`config.mk`:
```
export PLATFORM = asap7
export DESIGN_NAME = prio_req_encoder
export DESIGN_NICKNAME = d
export VERILOG_FILES = /design/src/rtl/prio_req_encoder.sv
export SDC_FILE = /design/constraint.sdc
export NUM_CORES = 1
export LEC_CHECK = 0
export BUFFER_PORTS_ARGS = -buffer_cell BUFx2_ASAP7_75t_R
export CORE_MARGIN = 2
export CORE_UTILIZATION = 30
export CORNER = WC
export CTS_BUF_LIST = BUFx4_ASAP7_75t_R BUFx8_ASAP7_75t_R
export CTS_CLUSTER_SIZE = 30
export DETAILED_ROUTE_END_ITERATION = 6
export PLACE_DENSITY = 0.63
export SYNTH_ARGS = -nofsm -noshare
export SYNTH_HDL_FRONTEND = slang
export SYNTH_SLANG_ARGS = --single-unit
```
`constraint.sdc`:
```
# times in ps, capacitances in fF
create_clock -name clk -period 430 [get_ports clk]
set_clock_uncertainty 5 [all_clocks]
set_input_delay 43 -clock clk [delete_from_list [all_inputs] [get_ports clk]]
set_output_delay 43 -clock clk [all_outputs]
set_load 2 [all_outputs]
```
`src/rtl/prio_req_encoder.sv`:
```
// -----------------------------------------------------------------------------
// prio_req_encoder
//
// Collects single-cycle request pulses on N lines and presents them one at a
// time as an encoded index behind a valid/ready output stage.  Requests that
// are not yet presented wait in a pending register.
//
// Arbitration:
//   MODE = 0 : fixed priority, highest index wins.
//   MODE = 1 : round-robin, searching downward from (last-1) mod N with
//              wrap-around from 0 to N-1.
//
// Ports:
//   clk        clock, all state updates on the rising edge
//   rst        asynchronous, active-high reset
//   req_in     [N-1:0] request pulses, one cycle per request
//   out_ready  consumer accepts the presented index
//   out_valid  out_idx holds a valid request
//   out_idx    [W-1:0] presented index (always <= N-1)
//   pending    [N-1:0] registered requests not yet presented
//   busy       out_valid | (|pending)
// -----------------------------------------------------------------------------
module prio_req_encoder #(
    parameter  int N    = 8,
    parameter  int MODE = 0,
    localparam int W    = $clog2(N)
) (
    input  logic         clk,
    input  logic         rst,
    input  logic [N-1:0] req_in,
    input  logic         out_ready,
    output logic         out_valid,
    output logic [W-1:0] out_idx,
    output logic [N-1:0] pending,
    output logic         busy
);

    logic [W-1:0] last;
    logic [N-1:0] cand;
    logic [N-1:0] sel_oh;
    logic [W-1:0] sel_fixed;
    logic [W-1:0] sel_rr;
    logic [W-1:0] sel;
    logic         load;
    logic         rr_found;
    int           rr_start;
    int           rr_idx;

    assign cand = pending | req_in;
    // The output register reloads whenever it is empty or being consumed,
    // so a handshake and the next presentation share one edge.
    assign load = !out_valid || out_ready;
    assign busy = out_valid | (|pending);

    // Fixed priority: scanning upward lets the highest set bit win.
    always_comb begin
        sel_fixed = '0;
        for (int i = 0; i < N; i++) begin
            if (cand[i]) sel_fixed = W'(i);
        end
    end

    // Round-robin: start one below the last winner; a reset value of 0 makes
    // the first search begin at N-1, matching fixed-priority order.
    // Index arithmetic is done in int and wrapped by adding N, so it stays
    // within 0..N-1 for non-power-of-two N.
    always_comb begin
        rr_start = (last == '0) ? N - 1 : int'(last) - 1;
        rr_idx   = 0;
        rr_found = 1'b0;
        sel_rr   = '0;
        for (int k = 0; k < N; k++) begin
            rr_idx = rr_start - k;
            if (rr_idx < 0) rr_idx = rr_idx + N;
            if (!rr_found && cand[rr_idx[W-1:0]]) begin
                rr_found = 1'b1;
                sel_rr   = rr_idx[W-1:0];
            end
        end
    end

    assign sel = (MODE == 1) ? sel_rr : sel_fixed;

    always_comb begin
        sel_oh      = '0;
        sel_oh[sel] = 1'b1;
    end

    always_ff @(posedge clk or posedge rst) begin
        if (rst) begin
            out_valid <= 1'b0;
            out_idx   <= '0;
            pending   <= '0;
            last      <= '0;
        end else if (load) begin
            if (|cand) begin
                out_valid <= 1'b1;
                out_idx   <= sel;
                pending   <= cand & ~sel_oh;
                last      <= sel;
            end else begin
                // out_idx deliberately keeps its last value.
                out_valid <= 1'b0;
                pending   <= '0;
            end
        end else begin
            // Stalled: a new pulse on the presented line becomes a separate
            // pending request; repeats on an already-pending line absorb.
            pending <= pending | req_in;
        end
    end

endmodule

```
==> results of run 1 <==
## cell usage after synthesis, drive strengths merged
| master | instances |
|---|---|
| AO22 | 1 |
| OA22 | 2 |
| OR2 | 1 |
| DFFASRHQN | 12 |
| OA21 | 3 |
| TIEHI | 1 |
| NAND2 | 4 |
| OA211 | 2 |
| AND3 | 2 |
| AOI22 | 1 |
| OA221 | 1 |
| AND4 | 7 |
| AO21 | 2 |
| INV | 25 |
| AO32 | 2 |
| OR4 | 3 |
| AOI21 | 2 |
| AND2 | 6 |
| NOR2 | 3 |
## worst min-delay path by stage
stage | start | slack, ps | to
after global routing | req_in[0] | 1 | pending[0]$_DFF_PP0_
after detailed placement | req_in[0] | 78 | pending[0]$_DFF_PP0_
after floorplan | req_in[1] | 46 | pending[1]$_DFF_PP0_
after global placement | req_in[0] | 76 | pending[0]$_DFF_PP0_
after CTS | req_in[0] | 0.4 | pending[0]$_DFF_PP0_
final | req_in[1] | 0.9 | pending[1]$_DFF_PP0_
## final cells by class
cell class / count / share of cell area [%]
flip-flops and latches: 12 / 32.2
multi-input cells: 42 / 31.7
repair buffers: 23 / 11.9
well taps: 42 / 8.68
inverters: 25 / 8.37
tie cells: 12 / 3.72
clock buffers: 4 / 3.41
## power groups by stage
stage	registers [W]	logic [W]	clock network [W]
finish	0.0000239	0.00000856	0.0000246
floorplan	0.0000243	0.00000551	0
global route	0.0000240	0.00000916	0.0000255
detailed placement	0.0000244	0.00000861	0
CTS	0.0000239	0.00000866	0.0000249
global placement	0.0000245	0.00000858	0
## worst reg2reg max path: stages, from the launching register on
cell	delay (ps)
DFFASRHQNx1	121
AND4x2	85
AND4x1	66
OR4x1	36
OA21x2	32
## flip-flops by register name, indices dropped and copies added (netlist names)
| name | flops |
|---|---|
| out_idx | 3 |
| out_valid | 1 |
| pending | 8 |
## layer usage
layer  vias to the layer above  global-route usage (%)  wire (µm)
M7                           -                       0          0
M6                           0                       0          0
M5                           0                    1.01          7
M4                          14                    1.73         24
M3                          47                    5.61        109
M2                         418                    6.87         97
M1                         327                       -          -
## cell families after synthesis
family                 synth area share, %
AO/OA/AOI/OAI                         19.3
other                                0.427
buffers and inverters                 11.5
AND/OR/NAND/NOR                       24.3
flip-flops                            44.4
## per-stage QoR
step / utilization (%) / instances / hold WS [ps] / setup slack, ps
floorplan: - / 91 / 45.9 / 68.0
global placement: 41.6 / 156 / 76.4 / 66.5
detailed placement: 41.6 / 156 / 77.7 / 62.3
CTS: 43.1 / 160 / 0.365 / 38.1
global route: 43.1 / 160 / 1.16 / 30.4
finish: 43.1 / 160 / 0.853 / 39.0
==> impl_metrics.py, run 1 <==
metrics = {
    "pwr": {
        "cellLeakagePower_nw": 140,
        "comb_power_share_pct": 15.0,
        "power_w": 0.0000570,
        "p_sw_share_pct": 25.1,
        "peakVddDrop_mv": 1.62,
        "p_int_w": 0.0000426,
        "clock_power_share_pct": 43.1,
        "switching_power_w": 0.0000143,
        "seq_power_share_pct": 41.9,
        "powerDensity_nw_per_um2": 4040,
    },
    "final_layout": {
        "seqCellArea_um2": 4.55,
        "layout_common_cells": "BUFx2 (23), INVx1 (21), DFFASRHQNx1 (12), TIEHIx1 (12)",
        "finalNetCount": 130,
        "multiInputGateArea_um2": 4.48,
        "syn_to_final_growth_pct": 37.7,
        "finish.instance_area_um2": 14.1,
        "n_antenna_cell": 0,
        "n_fill_cell": 178,
        "final_common_cell": "BUFx2",
        "layout-drive-gt1-share_pct": 40.7,
    },
    "route": {
        "routed_wl_um": 239,
        "num_vias": 806,
        "viasPerCell": 5.04,
        "initialDrtViolationCount": 24,
        "ant_nets": 0,
        "wl_per_cell_um": 1.49,
        "drc_errors": 0,
        "dr.pass1.iters": 3,
    },
    "critical_path": {
        "cp.arrival_ps": 343,
        "path_max_fanout": 5,
        "worstRegToRegCells": 4,
        "crit_family": "flip-flops",
        "r2r_end": "out_idx[0]$_DFFE_PP0P_",
        "cp_data_required_time_ps": 382,
        "setup.worst_path.end_class": "output pin",
        "r2r-start": "pending[5]$_DFF_PP0_",
        "critPathMaxStageDelay_ps": 121,
        "path_class": "register to output pin",
        "cp_slowest_cell": "DFFASRHQNx1",
        "worstSetupPathDepth": 4,
        "r2r_slack_ps": 60,
        "cpMostUsedCell": "AND4x1",
        "startpoint_type": "register",
        "critPathLaunch": "pending[5]$_DFF_PP0_",
        "crit_end": "busy",
        "path_cells": "AND4x1 > AND4x1 > INVx1 > BUFx2",
        "crit_buf_inv": 2,
    },
    "worst_hold_path": {
        "hold_depth": 3,
        "worstHoldPathType": "input port to register",
    },
    "timing": {
        "finalHoldViolations": 0,
        "finalSetupTns_ps": 0,
        "fmax_mhz": 2560,
        "tightest_slew_ps": 161,
        "fin_crit_sh_pct": 90.9,
        "setup_violations": 0,
        "rsz0062_at_grt": "false",
        "slew_viol_final": 0,
        "fin_crit_ps": 391,
        "slew_headroom_pct": 49.6,
    },
    "floorplan": {
        "rows": 21,
        "die_w_um": 9.85,
        "die_h_um": 9.85,
        "core_region_area_um2": 32.8,
        "num_io_pins": 24,
        "dieArea_um2": 96.9,
        "initial_core_util_pct": 31.3,
    },
    "clocking": {
        "post_cts_resized": 0,
        "postCtsSetupRepairBufs": 0,
        "cts-buffers-inserted": 3,
        "tritoncts": "built",
        "clockRootBuffer": "BUFx4",
        "cts_sinks": 12,
        "ctsHoldBuffers": 0,
        "clock_latency_ps": 69,
        "clk_pin_slew_ps": 25,
        "htreeDepth": 1,
        "cts_buffer_depth": 2,
    },
    "flow_run": {
        "drv_cap": 0,
    },
    "synthesis": {
        "syn_avg_cell_area_um2": 0.128,
        "yosys_warnings": 1,
        "syn-instance-count": 80,
        "netlist.area_leader.share_pct": 44.4,
        "seq_area_frac_synth_pct": 44.4,
        "ys_ff_latch": 12,
        "synth_area_um2": 10.3,
        "synth_top_area_cell": "DFFASRHQNx1",
        "yosysUniqueCellTypes": 23,
        "yosys-top-cells-area": "DFFASRHQNx1 (44%), INVx1 (9.0%), AND4x1 (6.0%)",
    },
    "global_routing": {
        "grt_use_total_pct": 3.10,
        "grt_pass1_vias": 790,
        "grt-ovfl-total": 0,
        "grt_max_degree": 13,
        "grt_pass1_wl_um": 387,
    },
    "placed_design": {
        "place_congestion": 0.478,
        "io_buffer_count": 23,
        "dpl-instance-area_um2": 13.6,
        "dp_hpwl_um": 199,
    },
    "run_status": {
        "status": "completed",
    },
}
Power figures use the tool's default switching activity.
==> inputs of run 2 (changes only) <==
CELL_PAD_IN_SITES_DETAIL_PLACEMENT = 2   (was unset)
CELL_PAD_IN_SITES_GLOBAL_PLACEMENT = 2   (was unset)
PLACE_DENSITY = 0.87   (was 0.63)
==> run 2 against run 1 <==
- sequential cell count is the same
- maximum frequency increased by 0.17%
- sequential share of layout area increased by 0.40 points
- critical path type unchanged
- largest power group is now sequential cells
==> impl_metrics.py, run 2 (same netlist as run 1, synthesis figures left out) <==
metrics = {
    "global_routing": {
        "grt_max_degree": 13,
        "grt_use_total_pct": 3.41,
        "grt-ovfl-total": 0,
        "grt_pass1_wl_um": 421,
        "grt_pass1_vias": 852,
    },
    "pwr": {
        "seq_power_share_pct": 47.3,
        "powerDensity_nw_per_um2": 3630,
        "clock_power_share_pct": 35.5,
        "p_sw_share_pct": 27.6,
        "p_int_w": 0.0000365,
        "comb_power_share_pct": 17.1,
        "power_w": 0.0000506,
        "cellLeakagePower_nw": 136,
        "switching_power_w": 0.0000140,
        "peakVddDrop_mv": 1.40,
    },
    "flow_run": {
        "drv_cap": 0,
    },
    "clocking": {
        "post_cts_resized": 0,
        "clock_latency_ps": 69,
        "tritoncts": "built",
        "cts-buffers-inserted": 3,
        "postCtsSetupRepairBufs": 0,
        "clockRootBuffer": "BUFx4",
        "cts_buffer_depth": 2,
        "htreeDepth": 1,
        "ctsHoldBuffers": 0,
        "clk_pin_slew_ps": 25,
        "cts_sinks": 12,
    },
    "timing": {
        "fmax_mhz": 2560,
        "fin_crit_ps": 390,
        "slew_viol_final": 0,
        "rsz0062_at_grt": "false",
        "finalSetupTns_ps": 0,
        "finalHoldViolations": 0,
        "setup_violations": 0,
        "fin_crit_sh_pct": 90.8,
        "slew_headroom_pct": 46.6,
        "tightest_slew_ps": 171,
    },
    "floorplan": {
        "die_h_um": 9.85,
        "core_region_area_um2": 32.8,
        "die_w_um": 9.85,
        "rows": 21,
        "initial_core_util_pct": 31.3,
        "dieArea_um2": 96.9,
        "num_io_pins": 24,
    },
    "critical_path": {
        "cp_data_required_time_ps": 382,
        "path_class": "register to output pin",
        "cp.arrival_ps": 342,
        "path_max_fanout": 5,
        "startpoint_type": "register",
        "setup.worst_path.end_class": "output pin",
    },
    "final_layout": {
        "largest_reg_flops": 8,
        "reg_top3": "pending (8), out_idx (3), out_valid (1)",
        "layout-drive-gt1-share_pct": 40.2,
        "syn_to_final_growth_pct": 36.0,
        "top_register": "pending",
        "multiInputGateArea_um2": 4.48,
        "n_antenna_cell": 0,
        "n_fill_cell": 231,
        "final_common_cell": "BUFx2",
        "finalNetCount": 130,
        "layout_common_cells": "BUFx2 (23), INVx1 (21), DFFASRHQNx1 (12), TIEHIx1 (12)",
        "seqCellArea_um2": 4.55,
    },
    "route": {
        "dr_wl_m3_um": 133,
        "viasPerCell": 5.38,
        "num_vias": 855,
        "ant_nets": 0,
        "wl_per_cell_um": 1.74,
        "routed_wl_um": 276,
        "dr.pass1.iters": 1,
        "drc_errors": 0,
        "initialDrtViolationCount": 0,
        "wl_m4_um": 24,
        "wl_m2_um": 107,
    },
    "placed_design": {
        "io_buffer_count": 23,
        "dp_hpwl_um": 223,
        "place_congestion": 0.479,
    },
    "run_status": {
        "status": "completed",
    },
    "worst_hold_path": {
        "worstHoldPathType": "input port to register",
    },
}
run 2: cell types whose count changed in the layout (fill, tap and decap cells not counted):
cell / change
BUFx8: -1
run 2: critical path, stage by stage, from the launching register on:
cell	delay (ps)
DFFASRHQNx1	120
AND4x1	61
AND4x1	47
INVx1	13
BUFx2	33
run 2: metal layers:
metal | vias to the layer above | track usage [%] | share of wire [%]
M1 | 327 | - | -
M2 | 466 | 6.99 | 39
M3 | 47 | 6.80 | 48
M4 | 15 | 1.69 | 8.7
M5 | 0 | 1.13 | 4.0
M6 | 0 | 0 | 0
M7 | - | 0 | 0
run 2: through the flow:
stage / setup slack, ps / hold WS (ps) / area (µm²) / instances / util (%)
detailed placement: 62.9 / 77.0 / 13.6 / 156 / 41.6
CTS: 38.7 / 0.258 / 13.9 / 159 / 42.5
global placement: 65.4 / 77.2 / 13.6 / 156 / 41.6
global route: 30.1 / 2.02 / 13.9 / 159 / 42.5
finish: 39.7 / 0.388 / 13.9 / 159 / 42.5
floorplan: 68.0 / 45.9 / 10.7 / 91 / -
run 2: final cells by class:
cell class	instances	area share (%)
sequential	12	32.6
multi-input combinational	42	32.1
timing repair buffer	23	12.0
tap	42	8.79
inverter	25	8.47
tie	12	3.77
clock buffer	3	2.20
run 2: power by group through the flow:
| stage | clock, W | sequential, W | combinational [W] |
|---|---|---|---|
| 6_report | 0.0000180 | 0.0000240 | 0.00000867 |
| 4_1_cts | 0.0000181 | 0.0000240 | 0.00000878 |
| 3_3_place_gp | 0 | 0.0000244 | 0.00000861 |
| 2_1_floorplan | 0 | 0.0000243 | 0.00000551 |
| 5_1_grt | 0.0000189 | 0.0000240 | 0.00000926 |
| 3_5_place_dp | 0 | 0.0000245 | 0.00000870 |
run 2: path summary, 6_finish.rpt:
check	startpoint	to	slack, ps	depth (start not counted)
max	pending[5]$_DFF_PP0_	busy	40	4
min	req_in[0]	pending[0]$_DFF_PP0_	0.4	3
max reg2reg	pending[5]$_DFF_PP0_	pending[1]$_DFF_PP0_	61	5
min reg2reg	pending[0]$_DFF_PP0_	pending[0]$_DFF_PP0_	92	1
max in group asynchronous	rst	pending[3]$_DFF_PP0_	375	2
min in group asynchronous	rst	pending[6]$_DFF_PP0_	12	2
